<file path="config.mk">
export PLATFORM = ihp-sg13g2
export DESIGN_NAME = data_peak_stage3_detector
export DESIGN_NICKNAME = d
export VERILOG_FILES = /design/src/rtl/data_peak_stage3_detector_pkg.sv /design/src/rtl/data_peak_stage3_detector_tracker.sv /design/src/rtl/data_peak_stage3_detector.sv
export SDC_FILE = /design/constraint.sdc
export NUM_CORES = 1
export LEC_CHECK = 0
export BUFFER_PORTS_ARGS = -buffer_cell sg13g2_buf_4
export CORE_UTILIZATION = 49
export CTS_CLUSTER_SIZE = 8
export DETAILED_ROUTE_END_ITERATION = 7
export PLACE_DENSITY = 0.72
export SYNTH_ARGS = -nofsm -noshare
export SYNTH_HDL_FRONTEND = slang
export SYNTH_SLANG_ARGS = --single-unit
</file>
<file path="constraint.sdc">
create_clock -name SysClk -period 2.87 [get_ports SysClk]
set_input_delay 0.287 -clock SysClk [delete_from_list [all_inputs] [get_ports SysClk]]
set_output_delay 0.287 -clock SysClk [all_outputs]
set_load 0.005 [all_outputs]
</file>
<file path="src/rtl/data_peak_stage3_detector_pkg.sv">
// Shared definitions for the stage-3 peak detector: state encoding and record constants.
package data_peak_stage3_detector_pkg;

  typedef enum logic [1:0] {
    IDLE   = 2'd0,
    READ   = 2'd1,
    REPORT = 2'd2
  } stateT;

  localparam int RECORD_LEN_DEF = 64;
  localparam int BASE_CNT       = 4;

endpackage

</file>
<file path="src/rtl/data_peak_stage3_detector_tracker.sv">
// Per-record max/index/above-threshold accumulator, cleared at record start.
// PEAK_BASELINE_EN: the first BASE_CNT samples form a baseline subtracted from later samples.
module data_peak_tracker
  import data_peak_stage3_detector_pkg::*;
#(
  parameter int IDX_W = 6
) (
  input  logic             SysClk,
  input  logic             Reset,
  input  logic             clr,
  input  logic             sampleStb,
  input  logic [IDX_W-1:0] sampleIdx,
  input  logic [7:0]       sample,
  input  logic [7:0]       thr,
  output logic [7:0]       maxVal,
  output logic [IDX_W-1:0] maxIdx,
  output logic [IDX_W:0]   aboveCnt
);

  logic [7:0] level;
  logic       evalEn;
  logic       firstEval;

`ifdef PEAK_BASELINE_EN
  logic [9:0] baseSum;
  logic [7:0] baseline;

  assign baseline  = baseSum[9:2];
  assign level     = (sample > baseline) ? sample - baseline : 8'd0;
  assign evalEn    = sampleIdx >= IDX_W'(BASE_CNT);
  assign firstEval = sampleIdx == IDX_W'(BASE_CNT);

  always_ff @(posedge SysClk or posedge Reset) begin
    if (Reset) begin
      baseSum <= '0;
    end else if (clr) begin
      baseSum <= '0;
    end else if (sampleStb && !evalEn) begin
      baseSum <= baseSum + {2'b00, sample};
    end
  end
`else
  assign level     = sample;
  assign evalEn    = 1'b1;
  assign firstEval = sampleIdx == '0;
`endif

  // Strict compare keeps the first occurrence of a tied maximum.
  always_ff @(posedge SysClk or posedge Reset) begin
    if (Reset) begin
      maxVal   <= '0;
      maxIdx   <= '0;
      aboveCnt <= '0;
    end else if (clr) begin
      maxVal   <= '0;
      maxIdx   <= '0;
      aboveCnt <= '0;
    end else if (sampleStb && evalEn) begin
      if (firstEval || (level > maxVal)) begin
        maxVal <= level;
        maxIdx <= sampleIdx;
      end
      if (level > thr) begin
        aboveCnt <= aboveCnt + 1'b1;
      end
    end
  end

endmodule

</file>
<file path="src/rtl/data_peak_stage3_detector.sv">
// Stage-3 consumer: drains one record from the stage-2 buffer and reports peak/index/above-count.
// Optional macro PEAK_BASELINE_EN enables baseline subtraction inside the tracker.
//
// state  | meaning
// IDLE   | waiting for DataAvailable; no requests issued
// READ   | requesting bytes and accumulating samples until RECORD_LEN received
// REPORT | summary presented with PeakValid until PeakReady
module data_peak_stage3_detector
  import data_peak_stage3_detector_pkg::*;
#(
  parameter int RECORD_LEN = RECORD_LEN_DEF,
  parameter int IDX_W      = 6
) (
  input  logic             SysClk,
  input  logic             Reset,
  input  logic             DataAvailable,
  input  logic             DataValid,
  input  logic [7:0]       DataIn,
  output logic             DataRead,
  input  logic [7:0]       Threshold,
  output logic             PeakValid,
  input  logic             PeakReady,
  output logic [7:0]       PeakValue,
  output logic [IDX_W-1:0] PeakIndex,
  output logic [IDX_W:0]   AboveCount,
  output logic             StrayData
);

  localparam logic [IDX_W:0] LEN = (IDX_W + 1)'(RECORD_LEN);

  stateT          state;
  stateT          stateNext;
  logic [IDX_W:0] reqCnt;
  logic [IDX_W:0] reqCntNext;
  logic [IDX_W:0] rxCnt;
  logic [7:0]     thrQ;
  logic           startRec;
  logic           acceptSample;
  logic           dataReadNext;

  always_comb begin
    stateNext    = state;
    startRec     = 1'b0;
    acceptSample = 1'b0;
    case (state)
      IDLE: begin
        if (DataAvailable) begin
          stateNext = READ;
          startRec  = 1'b1;
        end
      end
      READ: begin
        acceptSample = DataValid;
        if (DataValid && (rxCnt == LEN - 1'b1)) begin
          stateNext = REPORT;
        end
      end
      REPORT: begin
        if (PeakReady) begin
          stateNext = IDLE;
        end
      end
      default: stateNext = IDLE;
    endcase

    // DataRead is registered, so the request decision uses the post-edge count.
    reqCntNext   = startRec ? '0 : (DataRead ? reqCnt + 1'b1 : reqCnt);
    dataReadNext = (stateNext == READ) && DataAvailable && (reqCntNext < LEN);
  end

  always_ff @(posedge SysClk or posedge Reset) begin
    if (Reset) begin
      state     <= IDLE;
      reqCnt    <= '0;
      rxCnt     <= '0;
      thrQ      <= '0;
      DataRead  <= 1'b0;
      StrayData <= 1'b0;
    end else begin
      state    <= stateNext;
      reqCnt   <= reqCntNext;
      DataRead <= dataReadNext;
      if (startRec) begin
        rxCnt <= '0;
        thrQ  <= Threshold;
      end else if (acceptSample) begin
        rxCnt <= rxCnt + 1'b1;
      end
      if (DataValid && (state != READ)) begin
        StrayData <= 1'b1;
      end
    end
  end

  assign PeakValid = (state == REPORT);

  data_peak_tracker #(
    .IDX_W (IDX_W)
  ) uTracker (
    .SysClk    (SysClk),
    .Reset     (Reset),
    .clr       (startRec),
    .sampleStb (acceptSample),
    .sampleIdx (rxCnt[IDX_W-1:0]),
    .sample    (DataIn),
    .thr       (thrQ),
    .maxVal    (PeakValue),
    .maxIdx    (PeakIndex),
    .aboveCnt  (AboveCount)
  );

endmodule

</file>
<file path="ihp-sg13g2_excerpts/config.mk">
# Some lines of ihp-sg13g2/config.mk
# The design's config.mk overrides what is set with ?=.
export DONT_USE_CELLS += \
sg13g2_lgcp_1 \
sg13g2_sighold \
sg13g2_slgcp_1 \
sg13g2_dfrbp_2
export CORE_MARGIN ?= 17.5
export PLACE_DENSITY ?= 0.65
export MIN_ROUTING_LAYER    ?= Metal2
export MAX_ROUTING_LAYER    ?= Metal5
</file>
<file path="ihp-sg13g2_excerpts/tech.lef">
# Some lines of ihp-sg13g2/lef/sg13g2_tech.lef
LAYER Metal2
  TYPE ROUTING ;
  DIRECTION VERTICAL ;
  PITCH 0.48 ;
  WIDTH 0.20 ;
END Metal2
LAYER Metal3
  TYPE ROUTING ;
  DIRECTION HORIZONTAL ;
  PITCH 0.42 ;
  WIDTH 0.20 ;
END Metal3
LAYER Metal4
  TYPE ROUTING ;
  DIRECTION VERTICAL ;
  PITCH 0.48 ;
  WIDTH 0.20 ;
END Metal4
LAYER Metal5
  TYPE ROUTING ;
  DIRECTION HORIZONTAL ;
  PITCH 0.42 ;
  WIDTH 0.20 ;
END Metal5
# Some lines of ihp-sg13g2/lef/sg13g2_stdcell.lef
SITE CoreSite
  CLASS CORE ;
  SIZE 0.48 BY 3.78 ;
END CoreSite
</file>
<file path="ihp-sg13g2_excerpts/setRC.tcl">
# Some lines of ihp-sg13g2/setRC.tcl
# Resistance in kohm and capacitance in pF, per um of wire. Final timing uses extracted values instead.
set_layer_rc -layer Metal2 -resistance 2.53519E-03 -capacitance 1.69121E-04
set_layer_rc -layer Metal3 -resistance 1.54329E-03 -capacitance 1.82832E-04
set_layer_rc -layer Metal4 -resistance 6.31424E-04 -capacitance 1.66454E-04
set_layer_rc -layer Metal5 -resistance 6.84051E-04 -capacitance 8.57431E-05
set_wire_rc -signal -resistance 2.07259E-03 -capacitance 1.73072E-04
set_wire_rc -clock -resistance 2.48603E-03 -capacitance 1.44812E-04
</file>
<file path="ihp-sg13g2_excerpts/cells.lib">
/* Excerpt of the cell library that the flow read, with its values unchanged. Cells: for some kinds
   of gate, the type with the most total area after synthesis. It also covers part of the worst
   setup path after layout. Some of that path's arcs have their delay table, with only the index
   points near the path's slews and loads. Where several tables fit an arc's edges, the slowest sets
   its delay; tables that set no delay on this path are left out. Further tables are examples, with
   their first few index points only. Everything else is left out. */
/* ihp-sg13g2/lib/sg13g2_stdcell_typ_1p20V_25C.lib */
library (sg13g2_stdcell_typ_1p20V_25C) {
  delay_model : table_lookup;
  capacitive_load_unit (1,pf);
  leakage_power_unit : "1pW";
  time_unit : "1ns";
  voltage_unit : "1V";
  nom_temperature : 25;
  nom_voltage : 1.2;
  operating_conditions (sg13g2_stdcell_typ_1p20V_25C) {
    process : 1;
    temperature : 25;
    voltage : 1.2;
  }
  lu_table_template (TIMING_DELAY_7x7ds1) {
    variable_1 : input_net_transition;
    variable_2 : total_output_net_capacitance;
  }
  power_lut_template (passive_POWER_7x1ds1) {
    variable_1 : input_transition_time;
  }
  cell (sg13g2_a221oi_1) {
    area : 14.5152;
    pin (Y) {
      direction : "output";
      function : "!((A1*A2)+(B1*B2)+C1)";
      timing () {
        related_pin : "B1";
        timing_sense : negative_unate;
        timing_type : combinational;
        when : "(A1 * !A2 * B2 * !C1)";
        cell_rise (TIMING_DELAY_7x7ds1) {
          index_1 ("0.0186, 0.0966");
          index_2 ("0.039, 0.0648");
          values ( \
            "0.433787, 0.660945", \
            "0.464102, 0.691878" \
          );
        }
      }
    }
    pin (A1) {
      direction : "input";
      capacitance : 0.00296655;
      rise_capacitance : 0.00294125;
      fall_capacitance : 0.00299185;
    }
    pin (A2) {
      direction : "input";
      capacitance : 0.00300247;
      rise_capacitance : 0.00305076;
      fall_capacitance : 0.00295419;
    }
    pin (B1) {
      direction : "input";
      capacitance : 0.00292453;
      rise_capacitance : 0.00291621;
      fall_capacitance : 0.00293285;
    }
    pin (B2) {
      direction : "input";
      capacitance : 0.00302059;
      rise_capacitance : 0.00308525;
      fall_capacitance : 0.00295594;
    }
    pin (C1) {
      direction : "input";
      capacitance : 0.0028559;
      rise_capacitance : 0.00293337;
      fall_capacitance : 0.00277843;
    }
  }
  cell (sg13g2_and4_1) {
    area : 14.5152;
    pin (X) {
      direction : "output";
      function : "(A*B*C*D)";
      timing () {
        related_pin : "D";
        timing_sense : positive_unate;
        timing_type : combinational;
        cell_fall (TIMING_DELAY_7x7ds1) {
          index_1 ("0.0186, 0.0966");
          index_2 ("0.001, 0.0234");
          values ( \
            "0.0755129, 0.13527", \
            "0.115428, 0.175677" \
          );
        }
      }
    }
    pin (A) {
      direction : "input";
      capacitance : 0.00236977;
      rise_capacitance : 0.0023564;
      fall_capacitance : 0.00238314;
    }
    pin (B) {
      direction : "input";
      capacitance : 0.00249579;
      rise_capacitance : 0.00253026;
      fall_capacitance : 0.00246131;
    }
    pin (C) {
      direction : "input";
      capacitance : 0.00249119;
      rise_capacitance : 0.00253497;
      fall_capacitance : 0.00244741;
    }
    pin (D) {
      direction : "input";
      capacitance : 0.00249915;
      rise_capacitance : 0.00255237;
      fall_capacitance : 0.00244592;
    }
  }
  cell (sg13g2_buf_2) {
    area : 9.072;
    pin (X) {
      direction : "output";
      function : "A";
      timing () {
        related_pin : "A";
        timing_sense : positive_unate;
        timing_type : combinational;
        cell_rise (TIMING_DELAY_7x7ds1) {
          index_1 ("0.3294, 0.6408, 1.263");
          index_2 ("0.0468, 0.078");
          values ( \
            "0.229717, 0.272788", \
            "0.287749, 0.330368", \
            "0.368462, 0.411913" \
          );
        }
      }
    }
    pin (A) {
      direction : "input";
      capacitance : 0.00261926;
      rise_capacitance : 0.002663;
      fall_capacitance : 0.00257552;
    }
  }
  cell (sg13g2_dfrbpq_1) {
    area : 48.9888;
    cell_leakage_power : 510.516;
    pin (Q) {
      direction : "output";
      function : "IQ";
      timing () {
        related_pin : "CLK";
        timing_sense : non_unate;
        timing_type : rising_edge;
        cell_fall (TIMING_DELAY_7x7ds1) {
          index_1 ("0.0186, 0.0966");
          index_2 ("0.0234, 0.039");
          values ( \
            "0.209118, 0.243731", \
            "0.246853, 0.281603" \
          );
        }
      }
    }
    pin (CLK) {
      direction : "input";
      capacitance : 0.00276968;
      rise_capacitance : 0.00296935;
      fall_capacitance : 0.00253673;
      internal_power () {
        rise_power (passive_POWER_7x1ds1) {
          index_1 ("0.0186, 0.0966, 0.174");
          values ( \
            "0.0110468, 0.0106605, 0.0106869" \
          );
        }
      }
    }
    pin (D) {
      direction : "input";
      capacitance : 0.00141962;
      rise_capacitance : 0.00140953;
      fall_capacitance : 0.00142972;
    }
    pin (RESET_B) {
      direction : "input";
      capacitance : 0.00508666;
      rise_capacitance : 0.00509659;
      fall_capacitance : 0.00507838;
    }
    ff (IQ,IQN) {
      clear : "RESET_B'";
      clocked_on : "CLK";
      next_state : "D";
    }
  }
  cell (sg13g2_mux2_1) {
    area : 18.144;
    cell_leakage_power : 246.339;
    pin (X) {
      direction : "output";
      function : "(!S*A0)+(S*A1)";
      timing () {
        related_pin : "S";
        timing_sense : negative_unate;
        timing_type : combinational;
        when : "(A0 * !A1)";
        cell_fall (TIMING_DELAY_7x7ds1) {
          index_1 ("0.0966, 0.174, 0.3294");
          index_2 ("0.001, 0.0234");
          values ( \
            "0.171992, 0.237997", \
            "0.193266, 0.259153", \
            "0.223782, 0.289763" \
          );
        }
      }
    }
    pin (A0) {
      direction : "input";
      capacitance : 0.00278055;
      rise_capacitance : 0.00282301;
      fall_capacitance : 0.00273808;
    }
    pin (A1) {
      direction : "input";
      capacitance : 0.00288461;
      rise_capacitance : 0.0029269;
      fall_capacitance : 0.00284232;
    }
    pin (S) {
      direction : "input";
      capacitance : 0.00505031;
      rise_capacitance : 0.00509659;
      fall_capacitance : 0.00500403;
    }
  }
  cell (sg13g2_nor2_1) {
    area : 7.2576;
    cell_leakage_power : 82.9235;
    pin (Y) {
      direction : "output";
      function : "!(A+B)";
    }
    pin (A) {
      direction : "input";
      capacitance : 0.00304068;
      rise_capacitance : 0.00301218;
      fall_capacitance : 0.00306918;
    }
    pin (B) {
      direction : "input";
      capacitance : 0.00291906;
      rise_capacitance : 0.00299277;
      fall_capacitance : 0.00284534;
    }
  }
  cell (sg13g2_nor3_2) {
    area : 16.3296;
    pin (Y) {
      direction : "output";
      function : "!(A+B+C)";
      timing () {
        related_pin : "C";
        timing_sense : negative_unate;
        timing_type : combinational;
        cell_rise (TIMING_DELAY_7x7ds1) {
          index_1 ("0.0186, 0.0966, 0.174");
          index_2 ("0.001, 0.0468, 0.078");
          values ( \
            "0.0462979, 0.253526, 0.390759", \
            "0.0695274, 0.282839, 0.420789", \
            "0.0837911, 0.313448, 0.451341" \
          );
        }
      }
    }
    pin (A) {
      direction : "input";
      capacitance : 0.00575969;
      rise_capacitance : 0.00569391;
      fall_capacitance : 0.00582547;
    }
    pin (B) {
      direction : "input";
      capacitance : 0.0057518;
      rise_capacitance : 0.00575015;
      fall_capacitance : 0.00575344;
    }
    pin (C) {
      direction : "input";
      capacitance : 0.00557185;
      rise_capacitance : 0.00574315;
      fall_capacitance : 0.00540054;
    }
  }
  cell (sg13g2_o21ai_1) {
    area : 9.072;
    cell_leakage_power : 126.64;
    pin (Y) {
      direction : "output";
      function : "!((A1+A2)*B1)";
    }
    pin (A1) {
      direction : "input";
      capacitance : 0.00337155;
      rise_capacitance : 0.00346418;
      fall_capacitance : 0.00327892;
    }
    pin (A2) {
      direction : "input";
      capacitance : 0.0033406;
      rise_capacitance : 0.00352754;
      fall_capacitance : 0.00315366;
    }
    pin (B1) {
      direction : "input";
      capacitance : 0.00320963;
      rise_capacitance : 0.00329962;
      fall_capacitance : 0.00311964;
    }
  }
  cell (sg13g2_or4_1) {
    area : 14.5152;
    pin (X) {
      direction : "output";
      function : "(A+B+C+D)";
      timing () {
        related_pin : "C";
        timing_sense : positive_unate;
        timing_type : combinational;
        cell_fall (TIMING_DELAY_7x7ds1) {
          index_1 ("0.0966, 0.174, 0.3294");
          index_2 ("0.001, 0.0234");
          values ( \
            "0.191865, 0.279143", \
            "0.213231, 0.301363", \
            "0.247228, 0.338341" \
          );
        }
      }
    }
    pin (A) {
      direction : "input";
      capacitance : 0.00258785;
      rise_capacitance : 0.00260102;
      fall_capacitance : 0.00257468;
    }
    pin (B) {
      direction : "input";
      capacitance : 0.00249715;
      rise_capacitance : 0.00253225;
      fall_capacitance : 0.00246206;
    }
    pin (C) {
      direction : "input";
      capacitance : 0.00246439;
      rise_capacitance : 0.00251537;
      fall_capacitance : 0.00241342;
    }
    pin (D) {
      direction : "input";
      capacitance : 0.00238229;
      rise_capacitance : 0.00248657;
      fall_capacitance : 0.00227801;
    }
  }
  cell (sg13g2_xor2_1) {
    area : 14.5152;
    cell_leakage_power : 184.817;
    pin (X) {
      direction : "output";
      function : "(A^B)";
    }
    pin (A) {
      direction : "input";
      capacitance : 0.00574527;
      rise_capacitance : 0.00581365;
      fall_capacitance : 0.00567688;
    }
    pin (B) {
      direction : "input";
      capacitance : 0.00513561;
      rise_capacitance : 0.00521677;
      fall_capacitance : 0.00505445;
    }
  }
}
</file>
* Word-level counts from Yosys, hierarchy flattened *
Index checks and enable logic that the tools add are counted.

storage, ports and cells
  logic and storage cells = 52
  bits in registers = 47
  output and inout bits = 24

cells by class
  mux-type cells = 20
  $lt $le $gt $ge = 3
  add/sub/neg operators = 3
  reductions and logical operators = 12
  eq/ne operators = 5

operators by type and width
  kind                                                   count
  two-way mux 7 bit                                      7
  two-way mux 8 bit                                      3
  adder 7 x 1 -> 7 bit, second input constant            3
  two-way mux 6 bit                                      3
  > comparator 8 bit                                     2
  equality test 7 x 6 -> 1 bit, second input constant    1
  less-than comparator 7 bit, second input constant      1
  logical NOT 6 bit                                      1
  two-way mux 2 bit                                      3
  one-hot mux 2 bit (3 select lines)                     1
  nonzero test 2 bit                                     3
  equality test 2 x 1 -> 1 bit, second input constant    2
  logical AND 1 bit                                      4
  AND reduction 2 bit                                    2
  two-way mux 1 bit                                      3
  equality test 2 bit, second input constant             1
  logical NOT 2 bit                                      1
  inequality test 2 x 1 -> 1 bit, second input constant  1
  logical OR 1 bit                                       1

* Depth between registers and ports, before layout *
  depth after elaboration = 7
  depth in mapped cells = 8
  depth with buffers taken out = 6

* Modules after synthesis *
Synthesis repeated with hierarchy kept, for this count alone.

second synthesis, totals
  cells, all modules = 273
  area total of the unflattened synthesis = 4888.0 um2

modules (own cells, without submodules)
  module                     sequential area each (um2)  area each (um2)  cells each  instances
  data_peak_tracker          1028.8                      2826.8           175         1
  data_peak_stage3_detector  1273.7                      2061.2           98          1

* Worst setup path before layout *
Ideal clock, no wire load.

  path type = in2reg
  start point = input port DataIn[2]
  end point = register uTracker.aboveCnt[0]
  setup time = 0.125 ns
  required time = 2.745 ns
  stages = 7
  data arrival time = 1.160 ns
  slack = 1.584 ns
  path through = nor2b_2 > a221oi_1 > o21ai_1 > a221oi_1 > buf_8 > o21ai_1 > a21oi_2

on the way
  longest elaborated chain between the ends = 3

ends and longest elaborated chain
  what                           line                                     RTL
  start, declared                data_peak_stage3_detector.sv:18          input logic [7:0] DataIn,
  > comparator 8 bit             data_peak_stage3_detector_tracker.sv:63  if (level > thr) begin
  nonzero test 2 bit (no line)   -
  AND reduction 2 bit (no line)  -
  end signal, assigned           data_peak_stage3_detector_tracker.sv:64  aboveCnt <= aboveCnt + 1'b1;
  end, declared                  data_peak_stage3_detector_tracker.sv:17  output logic [IDX_W:0] aboveCnt

Every way passes these cells.
A chain may end at the register's enable or synchronous reset.

* Worst setup path after layout *
  start point = register rxCnt[0]
  end point = register uTracker.maxVal[2]

on the way
  longest elaborated chain between the ends = 4

ends and longest elaborated chain
  what                           line                                     RTL
  start, declared                data_peak_stage3_detector.sv:35          logic [IDX_W:0] rxCnt;
  start signal, assigned         data_peak_stage3_detector.sv:87          rxCnt <= rxCnt + 1'b1;
  logical NOT 6 bit              data_peak_stage3_detector_tracker.sv:45  assign firstEval = sampleIdx == '0;
  logical OR 1 bit               data_peak_stage3_detector_tracker.sv:59  if (firstEval || (level > maxVal)) begin
  nonzero test 2 bit (no line)   -
  AND reduction 2 bit (no line)  -
  end signal, assigned           data_peak_stage3_detector_tracker.sv:60  maxVal <= level;
  end, declared                  data_peak_stage3_detector_tracker.sv:15  output logic [7:0] maxVal,

Every way passes these cells.

* The excerpt's cells in the synthesized netlist *
instances and area
  cell type         count  area (um2)
  dfrbpq_1          47     2302.5
  mux2_1            18     326.6
  xor2_1            15     217.7
  o21ai_1           18     163.3
  nor2_1            22     159.7
  a221oi_1          5      72.6
  and4_1            2      29.0
  or4_1             2      29.0
  nor3_2            1      16.3
  buf_2             1      9.1
  other types (20)  122    1215.6
  total             253    4541.4

* Slew, load and delay along the final worst setup path *
Extracted parasitics: loads include the wires, and delays are computed at the effective capacitance, not at the whole load.

start of the path
  path type = reg2reg
  launch clock arrival = 0.2324 ns

arc by arc
  cell type  pins      edges         input wire delay (ns)  slew at the input (ns)  fanout  load capacitance (pF)  cell delay (ns)
  dfrbpq_1   CLK to Q  rise to fall  0.0000                 0.0438                  7       0.0336                 0.2437
  or4_1      C to X    fall to fall  0.0003                 0.1082                  1       0.0066                 0.2169
  nor3_2     C to Y    fall to rise  0.0000                 0.0520                  2       0.0106                 0.1003
  nor4_1     C to Y    rise to fall  0.0001                 0.1072                  1       0.0037                 0.0700
  and4_1     D to X    fall to fall  0.0000                 0.0466                  1       0.0044                 0.0990
  a221oi_1   B1 to Y   fall to rise  0.0000                 0.0280                  7       0.0410                 0.4549
  buf_2      A to X    rise to rise  0.0004                 0.5580                  8       0.0543                 0.2822
  mux2_1     S to X    rise to fall  0.0003                 0.1231                  1       0.0026                 0.1841

end of the path
  data arrival time = 1.8848 ns
  required time = 2.9889 ns
  slack = 1.1040 ns

==> impl_metrics.csv <==
group,metric,value,unit
clock_tree,cts_buffer_depth,2,
sta,rsz0062_at_grt,"false",
detailed_routing,drc_errors,0,
clock_tree,insertion_delay,0.23,ns
logic_synthesis,synth_top_area_share,50.7,%
logic_synthesis,ys_types,30,
place,gp_routability_congestion,0.473,
place,hpwl,5.85,mm
worst_setup_path,crit_type,"flop to flop",
global_routing,grt_pass1_wl,12.0,mm
logic_synthesis,ys_seq_elements,47,
logic_synthesis,ys.flop_type,"dfrbpq_1",
global_routing,grt_max_degree,9,
global_routing,antenna_found_initial,0,
sta,hold_viol,0,
clock_tree,cts_setup_buffers,0,
worst_setup_path,required,2.99,ns
global_routing,grt-ovfl-total,0,
cells_and_area,drive_gt1_share,21.8,%
cells_and_area,final_common_cell,"buf_4",
pwr,leakage,0.266,µW
sta,drv_fanout,0,
logic_synthesis,ys_seq_area_share,50.7,%
cells_and_area,antenna_cells,0,
sta,timing.final.crit_period,1.77,ns
sta,clock.fmax,0.566,GHz
die,dieHeight,131,µm
logic_synthesis,syn_area,0.00454,mm²
outcome,status,"finished clean",
detailed_routing,routed-via-count,1868,
sta,report.final.slew_viol_count,0,
place,port_buffers,44,
sta,tightest_slew,0.558,ns
logic_synthesis,synth_cells,253,
sta,relSlewSlack,77.7,%
clock_tree,numCtsBuffers,9,
logic_synthesis,yosysTopAreaCell,"dfrbpq_1",
clock_tree,cts_resized,0,
die,nWellTaps,0,
cells_and_area,final_cell_area,0.00532,mm²
logic_synthesis,yosys_warnings,1,
die,core,0.00907,mm²
clock_tree,cts_sinks,47,
die,rows,25,
worst_setup_path,crit_chain,"or4_1 > nor3_2 > nor4_1 > and4_1 > a221oi_1 > buf_2 > mux2_1",
clock_tree,ctsHtreeMaxLevel,3,
detailed_routing,wire_per_inst,24.0,µm
logic_synthesis,synthTopCellsByArea,"dfrbpq_1 (51%), mux2_1 (7.2%), xor2_1 (4.8%)",
cells_and_area,syn2layout_area_growth,17.1,%
cells_and_area,fin_nets,334,
cells_and_area,finalNonFillerCells,312,
detailed_routing,ant_nets,0,
hold_path,worst_hold_path_type,"input port to flop",
logic_synthesis,syn_nets,274,
global_routing,track_usage,6.28,%
job,maxCapViolCount,0,
pwr,design_power_total,2490,µW
global_routing,grt_pass1_vias,1920,
clock_tree,cts_tree,"built",
detailed_routing,via_per_inst,5.99,
logic_synthesis,avgSynthCellArea,18.0,µm²
sta,final.setup.tns,0,ns
sta,setup_viol,0,
die,io_pins,45,
detailed_routing,drt-initial-drc-count,124,
sta,timing.final.crit_share,61.5,%
worst_setup_path,start_kind,"flop",
worst_setup_path,cp_max_fo,8,
cells_and_area,layout_common_cells,"buf_4 (53), dfrbpq_1 (47), nor2_1 (22), o21ai_1 (18), mux2_1 (18)",
die,dieArea,0.0172,mm²
worst_setup_path,end_kind,"flop",
clock_tree,cts.root.buffer_cell,"buf_4",
die,start_util,50.1,%
place,place_area,0.00518,mm²
clock_tree,hold_buffers,0,
die,fp.dieW,131,µm
detailed_routing,drtPass1Iterations,4,
cells_and_area,fillers,492,
pwr,irDropWorstVdd,0.00416,V
worst_setup_path,cp_slowest_cell,"a221oi_1",
clock_tree,clkTransAtPathRegs,0.05,ns
worst_setup_path,arrival,1.88,ns
detailed_routing,wirelength,7.49,mm
place,placed_cells,302,
sta,fin_worst_skew,0.00386,ns
worst_setup_path,slowest_delay,0.45,ns
pwr,power.density,469,mW/mm²
-- power by group --
part / switching [µW] / total, µW / internal (µW)
Sequential: 173 / 1460 / 1290
Combinational: 316 / 779 / 463
Clock: 137 / 253 / 116
-- Yosys cell counts (all sizes together) (8+ instances only) --
library cell,n
nor2,22
xor2,15
inv,13
nor2b,18
dfrbpq,47
o21ai,18
a21oi,12
nand2b,12
mux2,18
nand2,13
nand4,8
xnor2,10
nand3,9
buf,10
-- worst max-delay path, delay by kind of cell (launching register included) --
| kind | cells | cell delay, ns |
|---|---|---|
| DFF | 1 | 0.24 |
| muxes | 1 | 0.18 |
| buffers and inverters | 1 | 0.28 |
| and+or+nand+nor | 4 | 0.49 |
| AOI/OAI and AO/OA | 1 | 0.45 |
-- through the flow --
step | hold WS, ns | util, % | setup WS [ns]
detailed placement | 0.281 | 57.1 | 0.996
global route | 0.186 | 58.6 | 0.927
global placement | 0.278 | 57.1 | 1.04
floorplan | 0.273 | - | 1.55
finish | 0.203 | 58.6 | 1.10
CTS | 0.200 | 58.6 | 1.08
-- sequential cells by signal, indices dropped and copies added (netlist names) --
signal / cells
uTracker.aboveCnt: 7
DataRead: 1
uTracker.maxIdx: 6
StrayData: 1
rxCnt: 7
state: 2
reqCnt: 7
uTracker.maxVal: 8
thrQ: 8
-- cells by family after synthesis --
kind of cell	synth area share [%]
buffers and inverters	3.92
multiplexers	7.19
AO/OA/AOI/OAI	8.47
XOR/XNOR	7.99
flip-flops	50.7
AND/OR/NAND/NOR	21.7
-- path summary, 6_finish.rpt --
path | startpoint | end | slack [ns] | cells after the start
min in group asynchronous | Reset | reqCnt[4]$_DFFE_PP0P_ | 0.37 | 2
worst max register to register | rxCnt[0]$_DFFE_PP0P_ | uTracker.maxVal[2]$_DFFE_PP0P_ | 1.10 | 7
worst max-delay path | rxCnt[0]$_DFFE_PP0P_ | uTracker.maxVal[2]$_DFFE_PP0P_ | 1.10 | 7
worst min register to register | StrayData$_DFFE_PP0P_ | StrayData$_DFFE_PP0P_ | 0.29 | 1
max in group asynchronous | Reset | thrQ[0]$_DFFE_PP0P_ | 1.71 | 5
worst min-delay path | DataAvailable | DataRead$_DFF_PP0_ | 0.20 | 3
-- layout make-up --
class | count | area, µm² | area share, %
Inverter | 13 | 70.8 | 1.33
Clock buffer | 9 | 131 | 2.46
Sequential cell | 47 | 2300 | 43.3
Clock inverter | 1 | 5.44 | 0.102
Multi-Input combinational cell | 183 | 2060 | 38.7
Timing Repair Buffer | 59 | 749 | 14.1
-- per-layer routing --
layer	track usage [%]	wire (µm)	vias to the layer above
Metal5	0	0	-
Metal3	9.22	3380	13
Metal2	16.9	4060	831
Metal1	-	-	1024
Metal4	0	55	0
No activity file was read; power rests on OpenSTA's default activity.
